File: src/rtl/logic_op_pkg.sv
// Shared op encodings and the bitwise op evaluator for the logic_op_pipe datapath.
package logic_op_pkg;

  // Widest operand apply_op can evaluate; callers zero-extend and slice back to their width.
  localparam int unsigned OP_MAX_W = 64;

  typedef enum logic [1:0] {
    OP_AND  = 2'b00,
    OP_OR   = 2'b01,
    OP_XOR  = 2'b10,
    OP_NAND = 2'b11
  } op_t;

  function automatic logic [OP_MAX_W-1:0] apply_op(
    input op_t                 op,
    input logic [OP_MAX_W-1:0] x,
    input logic [OP_MAX_W-1:0] y
  );
    logic [OP_MAX_W-1:0] r;
    case (op)
      OP_AND:  r = x & y;
      OP_OR:   r = x | y;
      OP_XOR:  r = x ^ y;
      default: r = ~(x & y);
    endcase
    return r;
  endfunction

endpackage

File: src/rtl/logic_op_stage.sv
// One pipeline stage: a valid bit plus a data word, loaded when the stage advances.
module logic_op_stage
  import logic_op_pkg::*;
#(
  parameter int unsigned WIDTH = 8
) (
  input  logic             clock,
  input  logic             reset,
  input  logic             flush,
  input  logic             adv,
  input  logic             src_valid,
  input  logic [WIDTH-1:0] src_data,
  output logic             valid_nxt,
  output logic             valid,
  output logic [WIDTH-1:0] data
);

  logic             valid_q, valid_d;
  logic [WIDTH-1:0] data_q, data_d;

  // Next state: flush clears the valid bit, otherwise load from upstream on advance, else hold.
  always_comb begin
    valid_d = valid_q;
    data_d  = data_q;
    if (flush) begin
      valid_d = 1'b0;
    end else if (adv) begin
      valid_d = src_valid;
      data_d  = src_data;
    end
  end

  // Stage registers with asynchronous active-low reset.
  always_ff @(posedge clock or negedge reset) begin
    if (!reset) begin
      valid_q <= 1'b0;
      data_q  <= '0;
    end else begin
      valid_q <= valid_d;
      data_q  <= data_d;
    end
  end

  assign valid_nxt = valid_d;
  assign valid     = valid_q;
  assign data      = data_q;

endmodule

File: src/rtl/logic_op_pipe.sv
// Elastic DEPTH-stage pipeline computing a bitwise op of x and y, with valid/ready,
// synchronous flush and a registered occupancy count.
module logic_op_pipe
  import logic_op_pkg::*;
#(
  parameter int unsigned WIDTH = 8,
  parameter int unsigned DEPTH = 2
) (
  input  logic                       clock,
  input  logic                       reset,
  input  logic                       flush,
  input  logic                       in_valid,
  output logic                       in_ready,
  input  logic [WIDTH-1:0]           in_x,
  input  logic [WIDTH-1:0]           in_y,
  input  logic [1:0]                 in_op,
  output logic                       out_valid,
  input  logic                       out_ready,
  output logic [WIDTH-1:0]           out_z,
  output logic [$clog2(DEPTH+1)-1:0] occupancy
);

  localparam int unsigned OCC_W = $clog2(DEPTH + 1);

  logic [DEPTH-1:0] stage_valid;
  logic [DEPTH-1:0] stage_valid_nxt;
  logic [DEPTH-1:0] adv;
  logic [DEPTH-1:0] src_valid;
  logic [WIDTH-1:0] stage_data [DEPTH];
  logic [WIDTH-1:0] src_data   [DEPTH];
  logic [WIDTH-1:0] op_res;
  logic             accept;
  logic [OCC_W-1:0] occ_q, occ_d;

  // Ready chain: the recursive adv_i = !valid_i || adv_{i+1} is unrolled into
  // "some stage from i to the tail is empty, or the output is being taken".
  always_comb begin
    logic full_tail;
    full_tail = 1'b1;
    adv       = '0;
    for (int unsigned i = 0; i < DEPTH; i++) begin
      full_tail = 1'b1;
      for (int unsigned j = i; j < DEPTH; j++) begin
        full_tail = full_tail & stage_valid[j];
      end
      adv[i] = !full_tail || out_ready;
    end
  end

  // Input acceptance, op evaluation at stage 0 and the per-stage upstream sources.
  always_comb begin
    in_ready    = reset && adv[0] && !flush;
    accept      = in_valid && in_ready;
    op_res      = WIDTH'(apply_op(op_t'(in_op), OP_MAX_W'(in_x), OP_MAX_W'(in_y)));
    src_valid   = '0;
    src_valid[0] = accept;
    src_data[0]  = op_res;
    for (int unsigned i = 1; i < DEPTH; i++) begin
      src_valid[i] = stage_valid[i-1];
      src_data[i]  = stage_data[i-1];
    end
  end

  for (genvar g = 0; g < DEPTH; g++) begin : g_stage
    logic_op_stage #(
      .WIDTH (WIDTH)
    ) u_stage (
      .clock     (clock),
      .reset     (reset),
      .flush     (flush),
      .adv       (adv[g]),
      .src_valid (src_valid[g]),
      .src_data  (src_data[g]),
      .valid_nxt (stage_valid_nxt[g]),
      .valid     (stage_valid[g]),
      .data      (stage_data[g])
    );
  end

  // Occupancy is the popcount of the stage valid bits the stages are about to load.
  always_comb begin
    occ_d = '0;
    for (int unsigned i = 0; i < DEPTH; i++) begin
      occ_d = occ_d + OCC_W'(stage_valid_nxt[i]);
    end
  end

  // Occupancy register, updated alongside the stages.
  always_ff @(posedge clock or negedge reset) begin
    if (!reset) begin
      occ_q <= '0;
    end else begin
      occ_q <= occ_d;
    end
  end

  assign out_valid = stage_valid[DEPTH-1];
  assign out_z     = out_valid ? stage_data[DEPTH-1] : '0;
  assign occupancy = occ_q;

endmodule

File: config.mk
export PLATFORM = asap7
export DESIGN_NAME = logic_op_pipe
export DESIGN_NICKNAME = d
export VERILOG_FILES = /design/src/rtl/logic_op_pkg.sv /design/src/rtl/logic_op_stage.sv /design/src/rtl/logic_op_pipe.sv
export SDC_FILE = /design/constraint.sdc
export NUM_CORES = 1
export LEC_CHECK = 0
export BUFFER_PORTS_ARGS = -buffer_cell BUFx2_ASAP7_75t_R
export CAP_MARGIN = 25
export CORE_ASPECT_RATIO = 1.5
export CORE_UTILIZATION = 42
export CORNER = BC
export DETAILED_ROUTE_END_ITERATION = 8
export PLACE_DENSITY = 0.67
export SLEW_MARGIN = 5
export SYNTH_ARGS = -nofsm -noshare
export SYNTH_HDL_FRONTEND = slang
export SYNTH_SLANG_ARGS = --single-unit
File: constraint.sdc
# times in ps, capacitances in fF
create_clock -name clock -period 180 [get_ports clock]
set_input_delay 45 -clock clock [delete_from_list [all_inputs] [get_ports clock]]
set_output_delay 45 -clock clock [all_outputs]
set_load 5 [all_outputs]
==> results of run 1 <==
==> worst max-delay path, delay by kind of cell (launching register included) <==
kind                   cells  cell delay [ps]
and+or+nand+nor            2               41
buffers and inverters      1               16
DFF                        1               47
==> metal layers <==
layer	up-vias	GRT usage	wire length (um)
M1	510	-	-
M2	662	0.09621	92
M3	58	0.1166	160
M4	13	0.02087	27
M5	0	0.02743	14
M6	0	0	0
M7	-	0	0
==> what timing repair did <==
item                                    in CTS  in global routing
endpoints found under the setup margin       4                 10
pin swaps                                    1                  1
setup buffers                                3                  0
resized for setup                            9                  1
==> power groups by stage <==
| stage | sequential (W) | combinational, W | clock (W) |
|---|---|---|---|
| 2_1_floorplan | 0.000174 | 0.0000831 | 0 |
| 3_3_place_gp | 0.000175 | 0.000109 | 0 |
| 3_5_place_dp | 0.000175 | 0.000110 | 0 |
| 4_1_cts | 0.000171 | 0.000112 | 0.0000988 |
| 5_1_grt | 0.000172 | 0.000117 | 0.000104 |
| 6_report | 0.000171 | 0.000112 | 0.0000967 |
==> worst paths after layout <==
kind / endpoint / depth (start not counted) / start / slack (ps)
worst max-delay path: in_ready / 3 / g_stage[1].u_stage.valid / -3
worst min-delay path: g_stage[0].u_stage.valid / 2 / flush / 20
max in group asynchronous: occupancy[0] / 2 / reset / 139
worst max register to register: g_stage[1].u_stage.data[5] / 5 / g_stage[1].u_stage.valid / 16
min in group asynchronous: g_stage[1].u_stage.data[5] / 2 / reset / 27
worst min register to register: g_stage[0].u_stage.data[6] / 1 / g_stage[0].u_stage.data[6] / 38
==> through the flow <==
step,instances,TNS [ps]
after global placement,233,0
after detailed placement,233,0
final,239,-3.493
after global routing,239,-46.33
after CTS,239,-14.08
after floorplan,145,0
==> cells in the final DEF, fill, tap and decap left out, drive strengths merged <==
master	netlist	final
AOI211	2	2
INV	17	17
AND3	10	10
OAI21	2	2
AO21	8	8
OA211	6	6
OR3	3	3
AOI21	9	9
XNOR2	1	1
TIEHI	1	20
NAND2	10	10
BUF	6	44
MAJ	6	6
AND2	3	3
OA21	9	9
DFFASRHQN	20	20
NOR2	12	12
OR2	1	1
==> cell families after synthesis <==
kind of cell | Yosys count | synth area share
buffers and inverters | 23 | 0.07383
other | 1 | 0.002517
AND/OR/NAND/NOR | 39 | 0.2005
flip-flops | 20 | 0.4362
AO/OA/AOI/OAI | 36 | 0.2324
adder cells (fa/ha/maj) | 6 | 0.04530
XOR/XNOR | 1 | 0.009228
==> sequential cells by signal (all words and copies together) (netlist names) <==
signal,count
g_stage.u_stage.data,16
g_stage.u_stage.valid,2
occupancy,2
==> area by class of cell <==
type | count | area share
clock buffers | 4 | 0.01718
inverters | 17 | 0.03244
multi-input cells | 82 | 0.3696
flip-flops and latches | 20 | 0.3308
well taps | 56 | 0.07125
tie cells | 20 | 0.03817
repair buffers | 40 | 0.1406
==> reports/results.tsv, run 1 <==
metric	value	unit
Syn Std Cell Area	17.38	um^2
ANT nets after route	0	
Synthesis Warnings	1	
Final min period	183.5	ps
# setup viols final	2	
placed inst area	22.25	um^2
Die Area	71.64	um^2
Synth top area share	0.4362	
Syn Area/Cell	0.1379	um^2
H-tree depth	1	
# clock sinks	20	
Power per Cell Area	16550	nW/um^2
Max Transition Viols Final	0	
CTS tree	done	
Worst Setup End Kind	output pin	
final core utilization	0.5848	
worst-path fanout max	2	
switch share	0.3145	
largest cells by area after synthesis	DFFASRHQNx1, AOI21x1, NOR2x1	
Detail Placement HPWL	256.8	um
VDD IR max	5.713	mV
starting density of the core	0.4434	
min-delay worst type	in -> reg	
vias per cell	5.201	
WL/cell	1.234	um
slowest stage delay, CP	47	ps
Clock transition at path regs	23	ps
worst hold slack	20.02	ps
initial DRC count	28	
power share of the clock group	0.255	
pre-CTS setup slack	12.07	ps
Int Power	0.0002600	W
crit path max-delay cell type	DFFASRHQNx1	
Seq pwr share	0.450	
post-synthesis register bit count	20	
Fmax	5450	MHz
Worst EP arrival	138	ps
area leader, netlist	DFFASRHQNx1	
Worst-Margin Slew	57.22	ps
Worst Setup Slack, final	-3.488	ps
Leak	11.48	nW
FF+latch area	7.582	um^2
Die Ht	9.878	um
max-cap violations	0	
fin area	22.92	um^2
CP Class	reg -> out	
Setup Skew	1.817	ps
Fin. Hold Viols	0	
drt pass-1 iters	4	
drt total wl	295	um
die width	7.252	um
vias	1243	
antenna cells	0	
number of global-route vias before repair	1255	
Cells after Synth	126	
Seq/Total Area, Yosys	0.4362	
core area	39.19	um^2
Pwr Total	0.0003793	W
worst rel slew slack	0.8212	
residual DRC count	0	
Logic pwr share	0.295	
Fillers	243	
routability cong.	0.4818	
share of cells above drive strength 1	0.4208	
Tcrit/Tclk final	1.019	
worst skew pair latency	33	ps
Synth Flop Type	DFFASRHQNx1	
fin nets	207	
GRT overflow	0	
most common cell in the netlist	DFFASRHQNx1	
IO Port Bufs	34	
Site Rows	28	
critical path launch point type	flop	
Multi-input gate area	8.471	um^2
Post-CTS Hold Buffers	0	
Area Overhead vs Synth	31.88	%
NetSw	0.0001193	W
worst path required time	135	ps
largest net degree at the start of global routing	21	
CTS Root Cell	BUFx2	
clk buf depth	2	
TritonCTS Buffers	3	
first-pass GRT wire length	511	um
RSZ-0062 raised after global routing	yes	
All-Layer GR Usage	0.05388	
Synth top cells by count	DFFASRHQNx1, INVx1, NOR2x1	
Ports	35	
status	finished, violations left	
failing checks	setup timing	
Distinct cells, synth	23	
critical path cell sequence	OR3x2 > AND3x1 > BUFx3	
Async SR Flop Fraction	1.000	
(Power assumes the default switching activity.)
==> run 2, diff against run 1 <==
- PLACE_DENSITY: 0.67 -> 0.66
- SYNTH_HIERARCHICAL: unset -> 1
- SYNTH_MINIMUM_KEEP_SIZE: unset -> 0
==> run 2 against run 1 <==
The run still ends with setup timing unresolved. Sequential share of layout area fell by 2.3 points. Register-to-register slack got worse by 14 ps. Flip-flop and latch count did not move. First-iteration DRC count rose by 14%. Synthesized area rose by 6.5%. Non-clock buffer count rose by 2. Global-route usage fell by 0.23 points. Cell count rose by 9.6%. Clock power fell by 0.6%. Utilization rose by 0.35 points. Die area rose by 5.0%. Routed wire length rose by 1.7%. Largest power group unchanged. Highest routed layer unchanged.
==> reports/results.tsv, run 2 <==
metric	value	unit
failing checks	setup timing	
residual DRC count	0	
routed wl M3	164	um
Synth top cells by count	INVx1, AND3x1, DFFASRHQNx1	
Ports	35	
largest net degree at the start of global routing	25	
Final min period	194.3	ps
IO Port Bufs	34	
Max Transition Viols Final	0	
worst skew pair latency	34	ps
starting density of the core	0.4424	
GRT overflow	0	
worst path required time	135	ps
worst rel slew slack	0.8196	
# clock sinks	20	
share of cells above drive strength 1	0.4804	
Worst Setup End Kind	output pin	
number of global-route vias before repair	1350	
Synth Flop Type	DFFASRHQNx1	
antenna cells	0	
Clock transition at path regs	24	ps
Worst EP arrival	149	ps
All-Layer GR Usage	0.05154	
Cells after Synth	146	
drt total wl	300	um
min-delay worst type	in -> async	
H-tree depth	1	
CTS Root Cell	BUFx2	
most common cell in the netlist	INVx1	
Seq/Total Area, Yosys	0.4094	
WL/cell	1.145	um
area leader, netlist	DFFASRHQNx1	
die width	7.421	um
ANT nets after route	0	
clk buf depth	2	
Tcrit/Tclk final	1.079	
highest routed metal layer	M5	
Leak	14.11	nW
R2R Path Start	g_stage[1].u_stage/valid	
CP Class	reg -> out	
worst r2r path cells	6	
M4 Wirelength	24	um
fin area	24.63	um^2
Post-CTS Hold Buffers	0	
Die Ht	10.13	um
post-synthesis register bit count	20	
# setup viols final	10	
drt pass-1 iters	2	
Synthesis Warnings	34	
pre-CTS setup slack	6.768	ps
worst-path fanout max	3	
Area Overhead vs Synth	32.99	%
vias	1320	
routability cong.	0.5115	
r2r endpoint	occupancy[0]	
WL M2	96	um
max-cap violations	0	
Distinct cells, synth	20	
r2r setup slk	2	ps
Fmax	5148	MHz
Pwr Total	0.0003686	W
initial DRC count	32	
Worst Setup Slack, final	-14.26	ps
most frequent cells in the layout	INVx1, BUFx2, AND3x1	
RSZ-0062 raised after global routing	yes	
Worst-Margin Slew	57.71	ps
core area	41.86	um^2
vias per cell	5.038	
CTS tree	done	
Power per Cell Area	14970	nW/um^2
Die Area	75.19	um^2
Synth top area share	0.4094	
Syn Area/Cell	0.1268	um^2
max reg flops	16	
VDD IR max	8.044	mV
TritonCTS Buffers	3	
placed inst area	23.23	um^2
Setup Skew	2.966	ps
first-pass GRT wire length	513	um
critical path launch point type	flop	
most common cell after layout, fill and taps aside	INVx1	
Syn Std Cell Area	18.52	um^2
Fin. Hold Viols	0	
Site Rows	29	
Async SR Flop Fraction	1.000	
status	finished, violations left	
largest cells by area after synthesis	DFFASRHQNx1, AND3x1, AO21x2	
Detail Placement HPWL	259.7	um
fin nets	228	
-- run 2: layer usage --
layer	up-vias	GRT usage
M1	570	-
M7	-	0
M6	0	0
M4	12	0.01982
M3	52	0.1193
M5	0	0.02727
M2	686	0.08305
-- run 2: worst max-delay path, cell delays in order (launching register included) --
cell         delay, ps
DFFASRHQNx1         50
INVx2               14
NAND3x2             16
AND3x1              19
BUFx3               17
-- run 2: how the worst max path moves through the flow --
stage | start | to | slack (ps) | cells after the start
detailed placement | out_ready | occupancy[0] | 7 | 6
global route | g_stage[1].u_stage/valid | out_z[6] | -20 | 4
finish | g_stage[1].u_stage/valid | in_ready | -14 | 4
global placement | out_ready | occupancy[0] | 9 | 6
floorplan | g_stage[1].u_stage/valid | occupancy[0] | -4 | 8
CTS | g_stage[1].u_stage/valid | in_ready | -14 | 4
-- run 2: cell families (layout without fill, tap and decap cells) --
kind of cell,Yosys count,in the layout,synth area share
xor gates and xnor gates,1,1,0.008661
and+or+nand+nor,47,47,0.2331
DFF,20,20,0.4094
AOI/OAI and AO/OA,28,28,0.1606
other,3,20,0.007087
adders and majority gates,8,8,0.05669
buffers and inverters,39,80,0.1244
-- run 2: area by class of cell --
class,count,area (um^2)
timing repair buffer,42,3.835
tie,20,0.8748
fill,248,17.23
tap,58,1.691
sequential,20,7.582
inverter,34,1.618
multi-input combinational,84,8.631
clock buffer,4,0.3937
-- run 2: repair_timing --
action,CTS,global route
setup endpoints to repair,10,11
gates resized for setup,26,1
pin swaps,1,0
setup buffers,4,0
-- run 2: per-stage QoR --
stage | setup TNS (ps) | utilization | cells | hold WS [ps]
finish | -122.1 | 0.5883 | 262 | 24.28
global route | -179.6 | 0.5883 | 262 | 22.22
CTS | -114.5 | 0.5876 | 262 | 24.54
detailed placement | 0 | 0.5549 | 254 | 49.25
global placement | 0 | 0.5549 | 254 | 49.15
floorplan | -3.602 | - | 163 | 28.10
-- run 2: power by group --
part | switching, W | leakage [nW] | total [W] | internal, W
logic | 0.0000551 | 11.6 | 0.000116 | 0.0000609
clock network | 0.0000485 | 0.283 | 0.0000961 | 0.0000476
registers | 0.00000571 | 2.28 | 0.000156 | 0.000151
==> run 3, diff against run 2 <==
- ABC_AREA: unset -> 1
- CORE_UTILIZATION: 42 -> 40
- PLACE_DENSITY: 0.66 -> unset
==> run 3 against run 2 <==
The flow still finishes with violations (setup timing). Critical path depth stayed put. Largest power group is now combinational logic. Clock skew fell by 1.2 ps. Non-clock buffer count grew 5. Critical endpoint is now out_z[7].
==> reports/results.tsv, run 3 <==
metric	value	unit
status	finished, violations left	
failing checks	setup timing	
crit path max-delay cell type	DFFASRHQNx1	
starting density of the core	0.4096	
Worst Setup Slack, final	-2.699	ps
worst-path fanout max	10	
drt total wl	331	um
Pwr Total	0.0003907	W
Cells after Synth	184	
M4 Wirelength	28	um
WP buf/inv	3	
critical path cell sequence	INVx3 > BUFx6f > AND2x2 > BUFx6f	
cell mode on critical path	BUFx6f	
Power per Cell Area	12210	nW/um^2
Ports	35	
largest net degree at the start of global routing	21	
H-tree depth	1	
All-Layer GR Usage	0.04472	
area leader, netlist	DFFASRHQNx1	
WL M2	112	um
worst skew pair latency	33	ps
Syn Area/Cell	0.1414	um^2
critical path launch point type	flop	
Clock transition at path regs	22	ps
power share of the clock group	0.181	
Die Ht	11.88	um
slowest stage delay, CP	48	ps
CP Class	reg -> out	
IO Port Bufs	34	
Detail Placement HPWL	286.4	um
number of global-route vias before repair	1511	
CTS tree	done	
Logic pwr share	0.421	
fin nets	269	
switch share	0.3992	
Setup Skew	1.718	ps
Synth Flop Type	DFFASRHQNx1	
Seq/Total Area, Yosys	0.2915	
vias	1516	
most frequent cells in the layout	BUFx2, OAI21x1, NAND3x1	
Distinct cells, synth	20	
# clock sinks	20	
Async SR Flop Fraction	1.000	
Synth top cells by count	INVx1, OAI21x1, NAND3x1	
Tcrit/Tclk final	1.015	
Synthesis Warnings	34	
post-synthesis register bit count	20	
Syn Std Cell Area	26.01	um^2
FF+latch area	7.582	um^2
GRT overflow	0	
Leak	18.07	nW
VDD IR max	3.116	mV
Top delay family on crit path	flip-flops	
clk buf depth	2	
routed wl M3	173	um
min-delay worst type	in -> async	
stages on the worst setup path	4	
first-pass GRT wire length	618	um
share of cells above drive strength 1	0.3852	
routability cong.	0.5097	
Int Power	0.0002347	W
RSZ-0062 raised after global routing	yes	
max-cap violations	0	
worst rel slew slack	0.8426	
Setup TNS	-17.00	ps
core area	63.51	um^2
drt pass-1 iters	2	
# setup viols final	9	
Seq pwr share	0.398	
die width	8.584	um
vias per cell	4.797	
Fin. Hold Viols	0	
worst path required time	135	ps
antenna cells	0	
most common cell after layout, fill and taps aside	BUFx2	
Fillers	360	
Area Overhead vs Synth	23.04	%
initial DRC count	22	
Worst Setup End Kind	output pin	
Max Transition Viols Final	0	
NetSw	0.0001560	W
worst r2r path cells	7	
Site Rows	36	
ANT nets after route	0	
largest cells by area after synthesis	DFFASRHQNx1, NAND3x1, OAI21x1	
CTS Root Cell	BUFx2	
WL/cell	1.047	um
Worst EP arrival	138	ps
Multi-input gate area	15.12	um^2
max reg flops	16	
residual DRC count	0	
Worst-Margin Slew	50.38	ps
Final min period	182.7	ps
Synth top area share	0.2915	
TritonCTS Buffers	3	
Die Area	101.9	um^2
Fmax	5473	MHz
[run 3: changes by cell type after synthesis, sizes merged, moves of 10 or more]
cell   delta
OAI21    +24
OA211    -10
AO21     -16
NAND2    +25
AND3     -21
NAND3    +21
NOR2     +17
[run 3: power groups by stage]
stage	sequential (W)	clock [W]	combinational, W
finish	0.000156	0.0000707	0.000164
global route	0.000156	0.0000777	0.000173
CTS	0.000156	0.0000740	0.000166
detailed placement	0.000160	0	0.000163
global placement	0.000159	0	0.000162
floorplan	0.000159	0	0.000134
[run 3: final timing paths]
path | slack (ps) | endpoint | from
max in group asynchronous | 142 | g_stage[0].u_stage/data[7] | reset
min in group clock | 40 | g_stage[0].u_stage/valid | in_valid
setup reg to reg | 8 | g_stage[0].u_stage/data[7] | g_stage[1].u_stage/valid
hold reg to reg | 46 | g_stage[1].u_stage/data[1] | g_stage[1].u_stage/data[1]
hold / removal | 25 | occupancy[0] | reset
setup / recovery | -3 | out_z[7] | g_stage[1].u_stage/valid
[run 3: worst register-to-register path, stage delays in order, from the launching register on]
cell and delay (ps):
DFFASRHQNx1 48, INVx3 9, INVx2 8, NOR2x2 12
NAND2x1 28, BUFx3 31, NAND3x1 16, NAND2x2 9
[run 3: kinds of logic (layout without fill, tap and decap cells)]
logic type,count (synthesis),count (layout),synth area share
compound gates,38,38,0.1771
xor+xnor,1,1,0.006166
buf+inv,36,79,0.1289
flops,20,20,0.2915
other cells,3,20,0.005045
simple gates,86,86,0.3913
[run 3: routing by layer]
| metal | GRT usage | part of all wire | vias to the layer above |
|---|---|---|---|
| M4 | 0.01747 | 0.085 | 14 |
| M2 | 0.08163 | 0.34 | 777 |
| M1 | - | - | 680 |
| M5 | 0.02042 | 0.048 | 0 |
| M7 | 0 | 0 | - |
| M6 | 0 | 0 | 0 |
| M3 | 0.09825 | 0.52 | 45 |
[run 3: repair_timing]
action                                  in CTS  in global routing
hold endpoints to repair                     0                  0
setup buffers                                2                  0
resized for setup                           27                  3
hold buffers                                 0                  0
endpoints found under the setup margin       9                 18
[run 3: final cells by class]
class                      instances  share of cell area
clock buffer                       3            0.006834
inverter                          29             0.05467
multi-input combinational        125              0.4724
sequential                        20              0.2369
tap                               72             0.06560
tie                               20             0.02733
timing repair buffer              47              0.1362
[run 3: through the flow]
stage	instances	hold WS, ps	util	setup WS, ps	area [um^2]
after floorplan	201	28.10	-	-2.967	26.89
after global placement	311	45.18	0.4858	12.96	30.85
after detailed placement	311	45.89	0.4858	12.92	30.85
after CTS	316	24.65	0.5023	-3.602	31.90
after global routing	316	23.69	0.5039	-8.749	32.00
final	316	25.04	0.5039	-2.699	32.00
